<file path="config.mk">
export PLATFORM = ihp-sg13g2
export DESIGN_NAME = sliced_add_sub
export DESIGN_NICKNAME = d
export VERILOG_FILES = /design/src/rtl/sliced_add_sub.sv
export SDC_FILE = /design/constraint.sdc
export NUM_CORES = 1
export LEC_CHECK = 0
export BUFFER_PORTS_ARGS = -buffer_cell sg13g2_buf_4
export CELL_PAD_IN_SITES_DETAIL_PLACEMENT = 0
export CELL_PAD_IN_SITES_GLOBAL_PLACEMENT = 2
export CORE_ASPECT_RATIO = 1.75
export CORE_MARGIN = 17
export CORE_UTILIZATION = 39
export CTS_CLUSTER_SIZE = 8
export DETAILED_ROUTE_END_ITERATION = 7
export PLACE_DENSITY = 0.91
export RECOVER_POWER = 25
export SLEW_MARGIN = 25
export SYNTH_ARGS = -nofsm -noshare
export SYNTH_HDL_FRONTEND = slang
export SYNTH_SLANG_ARGS = --single-unit
</file>
<file path="constraint.sdc">
create_clock -name CLK -period 2.6 [get_ports CLK]
set_clock_uncertainty 0.15 [all_clocks]
set_input_delay 0.13 -clock CLK [delete_from_list [all_inputs] [get_ports CLK]]
set_output_delay 0.13 -clock CLK [all_outputs]
set_load 0.02 [all_outputs]
</file>
<file path="src/rtl/sliced_add_sub.sv">
// Multi-cycle adder/subtractor that processes SLICE bits per clock, LSB slice first.
// Results appear on S/COUT/OVF/ZERO only when the final slice completes.
module sliced_add_sub #(
  parameter int WIDTH = 8,
  parameter int SLICE = 4
) (
  input  logic             CLK,
  input  logic             CLR,
  input  logic             START,
  input  logic             SUB,
  input  logic [WIDTH-1:0] A,
  input  logic [WIDTH-1:0] B,
  input  logic             CIN,
  output logic             BUSY,
  output logic             DONE,
  output logic [WIDTH-1:0] S,
  output logic             COUT,
  output logic             OVF,
  output logic             ZERO
);

  localparam int N     = WIDTH / SLICE;
  localparam int CNT_W = (N > 1) ? $clog2(N) : 1;
  localparam logic [CNT_W-1:0] LAST_CNT = CNT_W'(N - 1);

  typedef enum logic [1:0] {
    ST_IDLE = 2'd0,
    ST_RUN  = 2'd1,
    ST_FIN  = 2'd2
  } state_t;

  state_t           state_q, state_d;
  logic [WIDTH-1:0] a_q, a_d;
  logic [WIDTH-1:0] bx_q, bx_d;
  logic             carry_q, carry_d;
  logic [CNT_W-1:0] cnt_q, cnt_d;
  logic [WIDTH-1:0] psum_q, psum_d;
  logic [WIDTH-1:0] s_q, s_d;
  logic             cout_q, cout_d;
  logic             ovf_q, ovf_d;
  logic             zero_q, zero_d;
  logic             done_q, done_d;
  logic             busy_q, busy_d;

  logic [SLICE-1:0] slice_sum_s;
  logic             slice_cout_s;
  logic [WIDTH-1:0] slice_ext_s;
  logic [WIDTH-1:0] psum_next_s;
  logic             msb_cin_s;

  // Operands shift right each cycle, so the active slice is always the low SLICE bits.
  always_comb begin
    {slice_cout_s, slice_sum_s} = {1'b0, a_q[SLICE-1:0]} + {1'b0, bx_q[SLICE-1:0]}
                                  + {{SLICE{1'b0}}, carry_q};
    slice_ext_s                 = '0;
    slice_ext_s[SLICE-1:0]      = slice_sum_s;
    psum_next_s                 = (psum_q >> SLICE) | (slice_ext_s << (WIDTH - SLICE));
    // Carry into the slice MSB recovered from its sum bit; only meaningful on the last slice.
    msb_cin_s                   = slice_sum_s[SLICE-1] ^ a_q[SLICE-1] ^ bx_q[SLICE-1];
  end

  always_comb begin
    state_d = state_q;
    a_d     = a_q;
    bx_d    = bx_q;
    carry_d = carry_q;
    cnt_d   = cnt_q;
    psum_d  = psum_q;
    s_d     = s_q;
    cout_d  = cout_q;
    ovf_d   = ovf_q;
    zero_d  = zero_q;
    case (state_q)
      ST_IDLE: begin
        if (START) begin
          a_d     = A;
          bx_d    = SUB ? ~B : B;
          carry_d = CIN;
          cnt_d   = '0;
          psum_d  = '0;
          state_d = ST_RUN;
        end else begin
          state_d = ST_IDLE;
        end
      end
      ST_RUN: begin
        a_d     = a_q >> SLICE;
        bx_d    = bx_q >> SLICE;
        carry_d = slice_cout_s;
        psum_d  = psum_next_s;
        cnt_d   = cnt_q + {{(CNT_W-1){1'b0}}, 1'b1};
        if (cnt_q == LAST_CNT) begin
          s_d     = psum_next_s;
          cout_d  = slice_cout_s;
          ovf_d   = msb_cin_s ^ slice_cout_s;
          zero_d  = (psum_next_s == {WIDTH{1'b0}});
          state_d = ST_FIN;
        end else begin
          state_d = ST_RUN;
        end
      end
      ST_FIN: begin
        state_d = ST_IDLE;
      end
      default: begin
        state_d = ST_IDLE;
      end
    endcase
    done_d = (state_d == ST_FIN);
    busy_d = (state_d != ST_IDLE);
  end

  always_ff @(posedge CLK) begin
    if (CLR) begin
      state_q <= ST_IDLE;
      a_q     <= '0;
      bx_q    <= '0;
      carry_q <= 1'b0;
      cnt_q   <= '0;
      psum_q  <= '0;
      s_q     <= '0;
      cout_q  <= 1'b0;
      ovf_q   <= 1'b0;
      zero_q  <= 1'b1;
      done_q  <= 1'b0;
      busy_q  <= 1'b0;
    end else begin
      state_q <= state_d;
      a_q     <= a_d;
      bx_q    <= bx_d;
      carry_q <= carry_d;
      cnt_q   <= cnt_d;
      psum_q  <= psum_d;
      s_q     <= s_d;
      cout_q  <= cout_d;
      ovf_q   <= ovf_d;
      zero_q  <= zero_d;
      done_q  <= done_d;
      busy_q  <= busy_d;
    end
  end

  assign BUSY = busy_q;
  assign DONE = done_q;
  assign S    = s_q;
  assign COUT = cout_q;
  assign OVF  = ovf_q;
  assign ZERO = zero_q;

endmodule
</file>
Yosys cells after proc, flatten, opt, wreduce, memory -nomap -nowiden
Index checks and enable logic that the tools add are counted.
Storage, ports and cells
  register bits after elaboration: 41
  input port bits: 21
  output and inout bits: 13
Cells by class
  add/sub/neg operators: 3
  equality and inequality tests: 3
  bitwise logic cells: 5
  reductions and logical operators: 6
  mux-type cells: 14
Operators by type and width (count)
  $pmux 8 s2: 3
  $mux 8: 4
  $logic_not 8->1: 1
  $not 8->8: 1
  $or 4x8->8: 1
  $add 4x4->5: 1
  $add 5x1->5: 1
  $pmux 1 s2: 2
  $pmux 2 s2: 1
  $reduce_and 2->1: 2
  $reduce_bool 2->1: 2
  $mux 1: 3
  $xor 1x1->1: 3
  $eq 2x1->1 const B: 1
  $eq 2x2->1 const B: 1
  $logic_not 2->1: 1
  $mux 2: 1
  $ne 2x2->1 const B: 1
  $add 1x1->1 const B: 1

Longest topological paths before layout
Gate-level depths: netlist of run 1.
  word-level depth: 5
  mapped depth: 6
  mapped depth without buffers: 5

Least setup slack after synthesis of run 1
No wires, ideal clock.
  kind: register to register
  start point: register a_q[0]
  end point: register carry_q
  data required time: 2.322 ns
  library setup time: 0.128 ns
  setup slack: 1.363 ns
  cell stages (with the launch flop): 6
  data arrival time: 0.960 ns
  period minus slack after synthesis: 1.237 ns
  cells stage by stage: dfrbpq_1 > nor2_2 > a221oi_1 > nor4_1 > or4_1 > o21ai_1
Between the ends
  longest elaborated chain between the ends: 3
Ends and longest elaborated chain
  start: declaration: line 33  | logic [WIDTH-1:0] a_q, a_d;
  start signal: assignment: line 116  | a_q <= '0;
  start signal: assignment: line 129  | a_q <= a_d;
  $add 4x4->5: line 53  | {slice_cout_s, slice_sum_s} = {1'b0, a_q[SLICE-1:0]} + {1'b0, bx_q[SLICE-1:0]}
  $add 5x1->5: line 54  | + {{SLICE{1'b0}}, carry_q};
  $pmux 1 s2: line 73  | case (state_q)
  end signal: assignment: line 131  | carry_q <= carry_d;
  end: declaration: line 35  | logic carry_q, carry_d;
No other way between the ends.
A chain may end at the register's enable or synchronous reset.

Worst setup path after layout of run 1
  start point: register state_q[0]
  end point: register bx_q[4]
Between the ends
  longest elaborated chain between the ends: 3
Ends and longest elaborated chain
  start: declaration: line 32  | state_t state_q, state_d;
  start signal: assignment: line 128  | state_q <= state_d;
  $eq 2x1->1 or $logic_not 2->1 (tied branches): line 73
  $reduce_bool 2->1 (no source line) or $ne 2x2->1 (tied branches)
  $reduce_and 2->1 (no source line)
  end signal: assignment: line 117  | bx_q <= '0;
  end signal: assignment: line 130  | bx_q <= bx_d;
  end: declaration: line 34  | logic [WIDTH-1:0] bx_q, bx_d;
Several ways; a longest one is shown, not always the timed one.

==> qor.txt, run 1 <==
TIMING
--------------------------------------------------------------------------------------
Max-fanout violation count                                                           0
Final hold slack                                                            0.01508 ns
Share of the clock period used by the worst path                                72.67%
Worst-margin pin slew                                                        0.3874 ns
Total count of max-transition violations in the final report                         0
Worst rel slew slack                                                            84.55%
Setup TNS Final                                                                   0 ns
RSZ-0062 raised after global routing                                                no
Achievable Freq                                                             0.5293 GHz
Fin crit period                                                               1.889 ns
Setup violations, final                                                              0
Final Hold Vio Count                                                                 0

DETAILED ROUTING
--------------------------------------------------------------------------------------
First-pass detailed-route iteration total                                            4
DRC marker count from the first detailed-route iteration                            87
Drt via density                                                                  5.328
Wirelength, routed                                                             6470 um
Wire per inst                                                                 21.42 um
Number of vias in the routed layout                                               1609
Post-route antenna net violation count                                               0
Detailed-route DRC error count                                                       0

SYNTHESIS
--------------------------------------------------------------------------------------
YS warnings                                                                          1
Gate count after technology mapping                                                209
Most repeated cell in the gate-level netlist after synthesis              sg13g2_dfrbpq_1
Mean cell area of the mapped netlist                                         16.17 um2
Sequential-to-total area share from yosys stat                                  52.18%
Top cell type's share of synthesized area                                       52.18%
Post-synth design cell area                                               0.003380 mm2
Synth area leaders                                                        sg13g2_dfrbpq_1, sg13g2_nor2_1, sg13g2_nand2_1, sg13g2_a21oi_1, sg13g2_xor2_1
Cell variety after synth                                                            27
Synth Flop Type                                                           sg13g2_dfrbpq_1
Post-synthesis sequential element count                                             36
List of most frequent post-synthesis cells                                sg13g2_dfrbpq_1, sg13g2_nor2_1, sg13g2_nand2_1
Most area-hungry cell type in the Yosys netlist                           sg13g2_dfrbpq_1

SETUP PATH
--------------------------------------------------------------------------------------
CP Cell Sequence                                                          buf_1, o21ai_1, buf_1, buf_1, buf_1, a22oi_1, nor2_1, dlygate4sd3_1
Maximum fanout along the worst path                                                  8
Top cell by count, worst path                                             sg13g2_buf_1
Crit path capture type                                                       flip-flop
Critical path's largest stage delay                                            0.38 ns
Worst path required time                                                       2.55 ns
Critical-path cell with the highest stage delay                           sg13g2_dlygate4sd3_1
CP Data Arrival Time                                                           1.84 ns
Type of element launching the critical path                                  flip-flop
Buf/Inv on CP                                                                        5
Largest delay share family, worst path                                    buffers and inverters
Critical path start-end classification                                         reg2reg

FLOORPLAN
--------------------------------------------------------------------------------------
Die Footprint                                                              0.01640 mm2
Io pins                                                                             34
Floorplan die height                                                          157.2 um
Die Width                                                                     104.4 um
Starting Density                                                                39.88%
Standard-cell row count                                                             32
Tap cells                                                                            0
Placeable core area                                                       0.008477 mm2

CELLS AND AREA
--------------------------------------------------------------------------------------
Filler cell count in the final layout                                              516
Ant diodes                                                                           0
Proportion of layout cells with a drive suffix above 1                          10.93%
Relative area change from synthesis to final layout                             28.45%
Net total in the final layout                                                      321

POWER AND IR DROP
--------------------------------------------------------------------------------------
Worst-case vdd ir drop                                                        4.494 mV
Reported leakage power                                                       0.2741 uW
Power per standard cell area                                              280.4 mW/mm2

RUN
--------------------------------------------------------------------------------------
Count of max-cap constraint violations                                               0

CLOCKING
--------------------------------------------------------------------------------------
CTS max path bufs                                                                    2
Clock tree root buffer cell                                               sg13g2_buf_4
Count of H-tree levels built during CTS                                              3
Number of CTS-inserted buffers                                                       9
Post-cts sizing count                                                                0
Later-pin clock latency in the skew report                                     0.22 ns
Setup Buffers After CTS                                                              0
TritonCTS clock tree                                                             built
Clock Sinks                                                                         36
Clock slew at the register clock pins of the worst setup and hold paths        0.04 ns

MIN PATH
--------------------------------------------------------------------------------------
Hold WC Path Type                                                               in2reg

GLOBAL ROUTING
--------------------------------------------------------------------------------------
Via count of the first global-routing pass                                        1669
Largest net degree at the start of global routing                                    9
Number of antenna violations at the first check in global routing                    0
Overall track demand over capacity in global routing                            6.187%
Wire length of the first global-routing pass                                  10710 um
Gr ovfl total                                                                        0

PLACEMENT
--------------------------------------------------------------------------------------
HPWL reported at the end of detailed placement                                 5136 um
Buffers added on ports                                                              33
Final weighted congestion of routability-driven global placement                0.5047

RUN STATUS
--------------------------------------------------------------------------------------
Outcome                                                                   finished, final reports clean

## area by class of cell
cell class,instances,area (um2),share of cell area (%)
clock buffers,9,130.6,3.009
clock inverters,4,21.77,0.5015
inverters,7,38.10,0.8776
multi-input cells,155,1493,34.39
flip-flops and latches,36,1764,40.62
tie cells,36,261.3,6.018
repair buffers,55,633.2,14.58
## path summary, 6_finish.rpt
path,startpoint,to,slack [ns],depth (start not counted)
hold reg to reg,S[2],S[2],0.15,2
setup reg to reg,state_q[0],bx_q[4],0.71,8
hold / removal,A[1],a_q[1],0.02,3
setup / recovery,state_q[0],bx_q[4],0.71,8
## state kept, by name (all words and copies together) (netlist names)
signal	cells
state_q	2
COUT	1
bx_q	8
OVF	1
BUSY	1
a_q	8
cnt_q	1
ZERO	1
S	8
psum_q	4
carry_q	1
## repair_timing
item                                    4_1_cts  5_1_grt
endpoints found under the hold margin         9        0
hold buffers                                  9        0
endpoints found under the setup margin        0        0
## routing by layer
metal / track usage (%) / wire length (um)
Metal2: 18.42 / 4019
Metal5: 0 / 0
Metal4: 0.2093 / 144
Metal3: 7.589 / 2306
## kinds of logic after synthesis
logic type | share of synthesized area [%]
compound gates | 15.23
xor+xnor | 6.013
buf+inv | 3.436
flops | 52.18
mux | 0.5368
other cells | 0.2147
simple gates | 22.39
## metrics by stage
step	cells	area, um2	power [uW]	setup WS [ns]	utilization (%)
4_1_cts	302	4429	1232	0.7368	52.25
3_3_place_gp	280	4130	959.3	1.104	48.72
5_1_grt	302	4342	1278	0.5604	51.22
6_report	302	4342	1218	0.7107	51.22
2_1_floorplan	244	3634	906.7	1.363	-
3_5_place_dp	280	4130	961.5	1.081	48.72
## where the power goes
part           total [uW]  internal (uW)  switching (uW)
logic                 154           70.1            83.4
registers             804            785            18.8
clock network         260            131             128
## layout by cell type (no fill, tap or decap), types with 4 or more instances in the layout
cell type,count
sg13g2_nor2_1,33
sg13g2_and2_1,5
sg13g2_a22oi_1,11
sg13g2_a221oi_1,7
sg13g2_dfrbpq_1,36
sg13g2_nand2_1,21
sg13g2_nor4_1,4
sg13g2_buf_1,25
sg13g2_inv_1,11
sg13g2_tiehi,36
sg13g2_xor2_1,9
sg13g2_dlygate4sd3_1,9
sg13g2_o21ai_1,12
sg13g2_nor3_1,8
sg13g2_nand2b_1,9
sg13g2_xnor2_1,5
sg13g2_buf_4,30
sg13g2_a21oi_1,16
## worst min-delay path, stage by stage
cell and delay, ns:
sg13g2_buf_4 0.06, sg13g2_o21ai_1 0.10, sg13g2_a221oi_1 0.06
Note: power is estimated with default switching activity, not from simulation.
==> run 2: changes to the inputs <==
ABC_AREA = 1   (was default)
CORE_UTILIZATION = 36   (was 39)
PLACE_DENSITY = 0.87   (was 0.91)
clock period = 1.9 ns   (was 2.6 ns; I/O delays follow)
==> run 2 against run 1 <==
Net effect: combinational power increased by 23%; power increased by 35%; area after synthesis decreased by 6.5%; utilization decreased by 1.5 points; first-iteration DRC count decreased by 21%; setup slack got worse by 0.13 ns; worst hold slack got worse by 0.0075 ns; routed wire length decreased by 6.8%; critical endpoint is now a_q[1].
==> qor.txt, run 2 <==
SETUP PATH
--------------------------------------------------------------------------------------
CP Cell Sequence                                                          dlygate4sd3_1, buf_4, nand2_1, nand2_1, inv_1, buf_1, buf_1, nand2_1, a21oi_1
Worst reg-to-reg path cell count                                                     8   unchanged
Critical path's largest stage delay                                            0.36 ns   -0.02 ns
Crit path capture type                                                       flip-flop
Top cell by count, worst path                                             sg13g2_nand2_1
Critical path start-end classification                                          in2reg
Critical-path cell with the highest stage delay                           sg13g2_dlygate4sd3_1
Type of element launching the critical path                                  input pin
Worst path required time                                                       1.84 ns   -0.71 ns
CP Data Arrival Time                                                           1.26 ns   -0.58 ns
Maximum fanout along the worst path                                                  7   -1

SYNTHESIS
--------------------------------------------------------------------------------------
YS warnings                                                                          1   unchanged
Gate count after technology mapping                                                197   -5.7%
Post-synth design cell area                                               0.003159 mm2   -6.5%
Cell variety after synth                                                            19   -30%
Top cell type's share of synthesized area                                       55.84%   +3.7 points
Most area-hungry cell type in the Yosys netlist                           sg13g2_dfrbpq_1
Synth Flop Type                                                           sg13g2_dfrbpq_1
Post-synthesis sequential element count                                             36   unchanged
Most repeated cell in the gate-level netlist after synthesis              sg13g2_nand2_1
Sequential-to-total area share from yosys stat                                  55.84%   +3.7 points
Synth area leaders                                                        sg13g2_dfrbpq_1, sg13g2_nand2_1, sg13g2_a21oi_1, sg13g2_o21ai_1, sg13g2_xor2_1
List of most frequent post-synthesis cells                                sg13g2_nand2_1, sg13g2_dfrbpq_1, sg13g2_a21oi_1
Mean cell area of the mapped netlist                                         16.03 um2   -0.86%

POWER AND IR DROP
--------------------------------------------------------------------------------------
Sequential share of power                                                        66.8%   +0.7 points
Clock group share of total power                                                 21.7%   +0.4 points
Worst-case vdd ir drop                                                        3.231 mV   -28%
Power per standard cell area                                              390.2 mW/mm2   +39%
Total design power                                                             1645 uW   +35%
Reported leakage power                                                       0.2789 uW   +1.8%
Proportion of total power due to net switching                                  18.26%   -0.67 points
Net Sw Power                                                                  300.2 uW   +30%
Internal portion of total power                                                1344 uW   +36%
Logic pwr share                                                                  11.5%   -1.1 points

DETAILED ROUTING
--------------------------------------------------------------------------------------
Number of vias in the routed layout                                               1445   -10%
Drt via density                                                                  4.898   -8.1%
DRC marker count from the first detailed-route iteration                            69   -21%
Wire per inst                                                                 20.43 um   -4.6%
Detailed-route DRC error count                                                       0   unchanged
Wirelength, routed                                                             6028 um   -6.8%
Post-route antenna net violation count                                               0   unchanged
First-pass detailed-route iteration total                                            4   unchanged

TIMING
--------------------------------------------------------------------------------------
Total count of max-transition violations in the final report                         0   unchanged
RSZ-0062 raised after global routing                                                no
Worst Slack Setup Final                                                      0.5807 ns   -0.1300 ns
Worst-margin pin slew                                                        0.3114 ns   -0.07595 ns
Max-fanout violation count                                                           0   unchanged
Setup TNS Final                                                                   0 ns   unchanged
Worst rel slew slack                                                            87.58%   +3.0 points
Share of the clock period used by the worst path                                69.44%
Final hold slack                                                           0.007539 ns   -0.007539 ns
Setup violations, final                                                              0   unchanged
Achievable Freq                                                             0.7580 GHz
Fin crit period                                                               1.319 ns
Final Hold Vio Count                                                                 0   unchanged

CLOCKING
--------------------------------------------------------------------------------------
Total of hold buffers inserted after clock tree synthesis                           15   +6
TritonCTS clock tree                                                             built
Setup Buffers After CTS                                                              0   unchanged
Post-cts sizing count                                                                0   unchanged
CTS max path bufs                                                                    2   unchanged
Count of H-tree levels built during CTS                                              3   unchanged
Clock tree root buffer cell                                               sg13g2_buf_4
Number of CTS-inserted buffers                                                       9   unchanged
Clock Sinks                                                                         36   unchanged
Later-pin clock latency in the skew report                                     0.23 ns   about the same
Clock slew at the register clock pins of the worst setup and hold paths        0.04 ns   about the same

CELLS AND AREA
--------------------------------------------------------------------------------------
Proportion of layout cells with a drive suffix above 1                          12.88%   +2.0 points
Most frequent standard cell in the layout excluding fill and tap cells    sg13g2_nand2_1
Storage element area                                                      0.001764 mm2   unchanged
Commonest non-fill, non-tap cells in the layout                           sg13g2_nand2_1, sg13g2_dfrbpq_1, sg13g2_tiehi
Multi-input logic area                                                    0.001234 mm2   -17%
Filler cell count in the final layout                                              533   +3.3%
Ant diodes                                                                           0   unchanged
Net total in the final layout                                                      314   -2.2%
Relative area change from synthesis to final layout                             33.43%
Core Util, Final                                                                49.72%   -1.5 points

GLOBAL ROUTING
--------------------------------------------------------------------------------------
Wire length of the first global-routing pass                                   9453 um   -12%
Via count of the first global-routing pass                                        1494   -10%
Number of antenna violations at the first check in global routing                    0   unchanged
Gr ovfl total                                                                        0   unchanged
Overall track demand over capacity in global routing                            5.576%   -0.61 points
Largest net degree at the start of global routing                                    9   unchanged

FLOORPLAN
--------------------------------------------------------------------------------------
Die Width                                                                     104.8 um   +0.42%
Tap cells                                                                            0   unchanged
Standard-cell row count                                                             32   unchanged
Io pins                                                                             34   unchanged
Starting Density                                                                37.26%   -2.6 points
Floorplan die height                                                          157.9 um   +0.49%
Placeable core area                                                       0.008477 mm2   unchanged
Die Footprint                                                              0.01655 mm2   +0.91%

PLACEMENT
--------------------------------------------------------------------------------------
Buffers added on ports                                                              33   unchanged
Worst slack after detailed placement                                         0.6261 ns   -0.4548 ns
Final weighted congestion of routability-driven global placement                0.5031   -0.32%
HPWL reported at the end of detailed placement                                 4645 um   -9.5%

RUN
--------------------------------------------------------------------------------------
Count of max-cap constraint violations                                               0   unchanged

RUN STATUS
--------------------------------------------------------------------------------------
Outcome                                                                   finished, final reports clean

MIN PATH
--------------------------------------------------------------------------------------
Hold path cells                                                                      4   +1
Hold WC Path Type                                                               in2reg

-- run 2: worst paths after layout --
path | from | to | slack, ns
hold / removal | SUB | bx_q[7] | 0.008
setup reg to reg | state_q[1] | S[7] | 0.62
hold reg to reg | S[0] | S[0] | 0.14
setup / recovery | START | a_q[1] | 0.58
-- run 2: power by group through the flow --
stage	Sequential (uW)	Clock, uW	Combinational (uW)
6_report	1100	357	190
3_5_place_dp	1110	0	179
4_1_cts	1100	368	199
5_1_grt	1100	402	213
2_1_floorplan	1110	0	104
3_3_place_gp	1110	0	179
-- run 2: through the flow --
stage / area [um2] / instances
final: 4215 / 295
after global placement: 3905 / 267
after global routing: 4215 / 295
after floorplan: 3413 / 232
after detailed placement: 3905 / 267
after CTS: 4302 / 295
-- run 2: routing by layer --
layer	vias to the layer above	wire (um)	GRT usage, %
Metal3	14	2062	6.791
Metal2	597	3917	16.85
Metal5	-	0	0
Metal1	834	-	-
Metal4	0	49	0
-- run 2: critical path, delay by kind of cell --
family | cells | cell delay (ns)
AOI/OAI and AO/OA | 1 | 0.09
buffers and inverters | 5 | 0.90
and+or+nand+nor | 3 | 0.18
-- run 2: cells by family after synthesis --
kind of cell / synth area share [%]
compound gates: 14.87
xor+xnor: 5.974
buf+inv: 4.883
flops: 55.84
other cells: 0.2298
simple gates: 18.21
-- run 2: area by class of cell --
type                            instances  area share, %
Clock buffer                            9          3.099
Tie cell                               36          6.199
Multi-Input combinational cell        136          29.27
Sequential cell                        36          41.84
Clock inverter                          4         0.5166
Timing Repair Buffer                   60          17.18
Inverter                               14          1.894
==> run 3: changes to the inputs <==
clock period = 1.27 ns   (was 1.9 ns; I/O delays follow)
==> run 3 against run 2 <==
Net effect: power is 51% higher; via count increased by 3.9%; register-to-register slack got worse by 0.52 ns; global-route usage rose by 0.16 points; sequential power is 49% higher; sequential share of layout area shrank 1.8 points; worst hold slack gained 0.030 ns; non-clock buffer count up 12; critical endpoint is now ZERO.
==> qor.txt, run 3 (same netlist as run 2, synthesis figures left out) <==
RUN STATUS
--------------------------------------------------------------------------------------
Outcome                                                                   finished, final reports clean

CLOCKING
--------------------------------------------------------------------------------------
Clock Sinks                                                                         36   unchanged
Later-pin clock latency in the skew report                                     0.23 ns   about the same
Clock slew at the register clock pins of the worst setup and hold paths        0.04 ns   about the same
CTS max path bufs                                                                    2   unchanged
Number of CTS-inserted buffers                                                       9   unchanged
TritonCTS clock tree                                                             built
Count of H-tree levels built during CTS                                              3   unchanged
Clock tree root buffer cell                                               sg13g2_buf_4

TIMING
--------------------------------------------------------------------------------------
Final hold slack                                                            0.03780 ns   +0.03026 ns
RSZ-0062 raised after global routing                                                no
Setup violations, final                                                              0   unchanged
Total count of max-transition violations in the final report                         0   unchanged
Max-fanout violation count                                                           0   unchanged
Worst rel slew slack                                                            92.58%   +5.0 points
Final Hold Vio Count                                                                 0   unchanged
Fin crit period                                                               1.172 ns
Share of the clock period used by the worst path                                92.30%
Setup TNS Final                                                                   0 ns   unchanged
Worst-margin pin slew                                                        0.1860 ns   -0.1254 ns
Achievable Freq                                                             0.8531 GHz

GLOBAL ROUTING
--------------------------------------------------------------------------------------
Largest net degree at the start of global routing                                    9   unchanged
Wire length of the first global-routing pass                                   9748 um   +3.1%
Via count of the first global-routing pass                                        1555   +4.1%
Number of antenna violations at the first check in global routing                    0   unchanged
Overall track demand over capacity in global routing                            5.736%   +0.16 points
Gr ovfl total                                                                        0   unchanged

CELLS AND AREA
--------------------------------------------------------------------------------------
Relative area change from synthesis to final layout                             39.63%
Net total in the final layout                                                      326   +3.8%
Ant diodes                                                                           0   unchanged
Filler cell count in the final layout                                              521   -2.3%
Most frequent standard cell in the layout excluding fill and tap cells    sg13g2_nand2_1
Commonest non-fill, non-tap cells in the layout                           sg13g2_nand2_1, sg13g2_tiehi, sg13g2_dfrbpq_1
Final non-filler cell total                                                        307   +4.1%
Proportion of layout cells with a drive suffix above 1                          14.98%   +2.1 points

FLOORPLAN
--------------------------------------------------------------------------------------
Die Footprint                                                              0.01655 mm2   unchanged
Standard-cell row count                                                             32   unchanged
Placeable core area                                                       0.008477 mm2   unchanged
Die Width                                                                     104.8 um   unchanged
Floorplan die height                                                          157.9 um   unchanged
Tap cells                                                                            0   unchanged
Starting Density                                                                37.26%   unchanged
Io pins                                                                             34   unchanged

SETUP PATH
--------------------------------------------------------------------------------------
CP Cell Sequence                                                          nor2_1, o21ai_1, nand2_1, nand2_1, nand2_2, nand2_2, nand2_1, nand2_1, nand2_2, nand2_1
Top cell by count, worst path                                             sg13g2_nand2_1
CP Data Arrival Time                                                           1.14 ns   -0.12 ns
Critical path's largest stage delay                                            0.19 ns   -0.17 ns
Critical-path cell with the highest stage delay                           sg13g2_dfrbpq_2
Maximum fanout along the worst path                                                  3   -4
Buf/Inv on CP                                                                        0   -5
Critical path start-end classification                                         reg2reg
Largest delay share family, worst path                                    simple AND/OR/NAND/NOR gates
Crit path capture type                                                       flip-flop
Type of element launching the critical path                                  flip-flop
Worst path required time                                                       1.23 ns   -0.61 ns

PLACEMENT
--------------------------------------------------------------------------------------
HPWL reported at the end of detailed placement                                 4740 um   +2.0%
Cell count after placement                                                         271   +1.5%
Buffers added on ports                                                              33   unchanged
Final weighted congestion of routability-driven global placement                0.5053   +0.44%

POWER AND IR DROP
--------------------------------------------------------------------------------------
Proportion of total power due to net switching                                  18.16%   -0.097 points
Internal portion of total power                                                2038 uW   +52%
Net Sw Power                                                                  452.3 uW   +51%
Logic pwr share                                                                  12.6%   +1.1 points
Worst-case vdd ir drop                                                        4.891 mV   +51%
Power per standard cell area                                              564.7 mW/mm2   +45%
Clock group share of total power                                                 21.4%   -0.3 points
Sequential share of power                                                        66.0%   -0.8 points
Reported leakage power                                                       0.2713 uW   -2.7%

DETAILED ROUTING
--------------------------------------------------------------------------------------
Number of vias in the routed layout                                               1501   +3.9%
Drt via density                                                                  4.889   -0.18%
Wire per inst                                                                 19.94 um   -2.4%
DRC marker count from the first detailed-route iteration                            72   +4.3%
First-pass detailed-route iteration total                                            6   +2
Wirelength, routed                                                             6121 um   +1.5%
Post-route antenna net violation count                                               0   unchanged
Detailed-route DRC error count                                                       0   unchanged

RUN
--------------------------------------------------------------------------------------
Count of max-cap constraint violations                                               0   unchanged

MIN PATH
--------------------------------------------------------------------------------------
Hold WC Path Type                                                               in2reg

run 3: cell types whose count changed in the layout (fill, tap and decap cells not counted), sizes merged:
| cell | change |
|---|---|
| dlygate4sd3 | +8 |
| buf | +4 |
run 3: layer usage:
layer / global-route usage, % / up-vias / wire (um)
Metal4: 0 / 0 / 57
Metal2: 16.70 / 629 / 3901
Metal5: 0 / - / 0
Metal1: - / 860 / -
Metal3: 7.457 / 12 / 2163
run 3: cell type report:
| class | count | area [um2] | area share [%] |
|---|---|---|---|
| sequential | 36 | 1765 | 40.02 |
| clock inverter | 4 | 21.77 | 0.4936 |
| clock buffer | 9 | 130.6 | 2.962 |
| tie | 36 | 261.3 | 5.923 |
| timing repair buffer | 72 | 907.2 | 20.57 |
| multi-input combinational | 136 | 1245 | 28.22 |
| inverter | 14 | 79.83 | 1.810 |
run 3: tightest hold or removal path: cells and delay by family:
family / cells / cell delay (ns)
AOI/OAI and AO/OA: 2 / 0.09
buffers and inverters: 1 / 0.10
xor gates and xnor gates: 1 / 0.08
and+or+nand+nor: 1 / 0.05
run 3: repair_timing:
item,in CTS,in global routing
endpoints found under the hold margin,20,0
gates resized for setup,0,4
setup endpoints to repair,0,2
hold buffers,23,0
setup buffers,0,0
run 3: path summary, 6_finish.rpt:
| path | startpoint | to | slack (ns) | depth (start not counted) |
|---|---|---|---|---|
| hold reg to reg | S[0] | S[0] | 0.13 | 2 |
| setup reg to reg | bx_q[0] | ZERO | 0.1 | 10 |
| hold / removal | SUB | bx_q[1] | 0.04 | 5 |
| setup / recovery | bx_q[0] | ZERO | 0.1 | 10 |
run 3: per-stage QoR:
stage	util [%]	worst slack [ns]	cell area (um2)	power [uW]
global placement	46.66	0.1141	3955	1935
CTS	52.89	0.07838	4483	2523
finish	52.03	0.09778	4411	2491
global route	52.03	0.005571	4411	2603
floorplan	-	0.1961	3413	1819
detailed placement	46.66	0.1020	3955	1933
run 3: power by group through the flow:
stage	combinational, uW	sequential [uW]	clock, uW
final	314	1640	533
after global routing	351	1650	605
after CTS	324	1640	555
after detailed placement	272	1660	0
after global placement	273	1660	0
after floorplan	156	1660	0
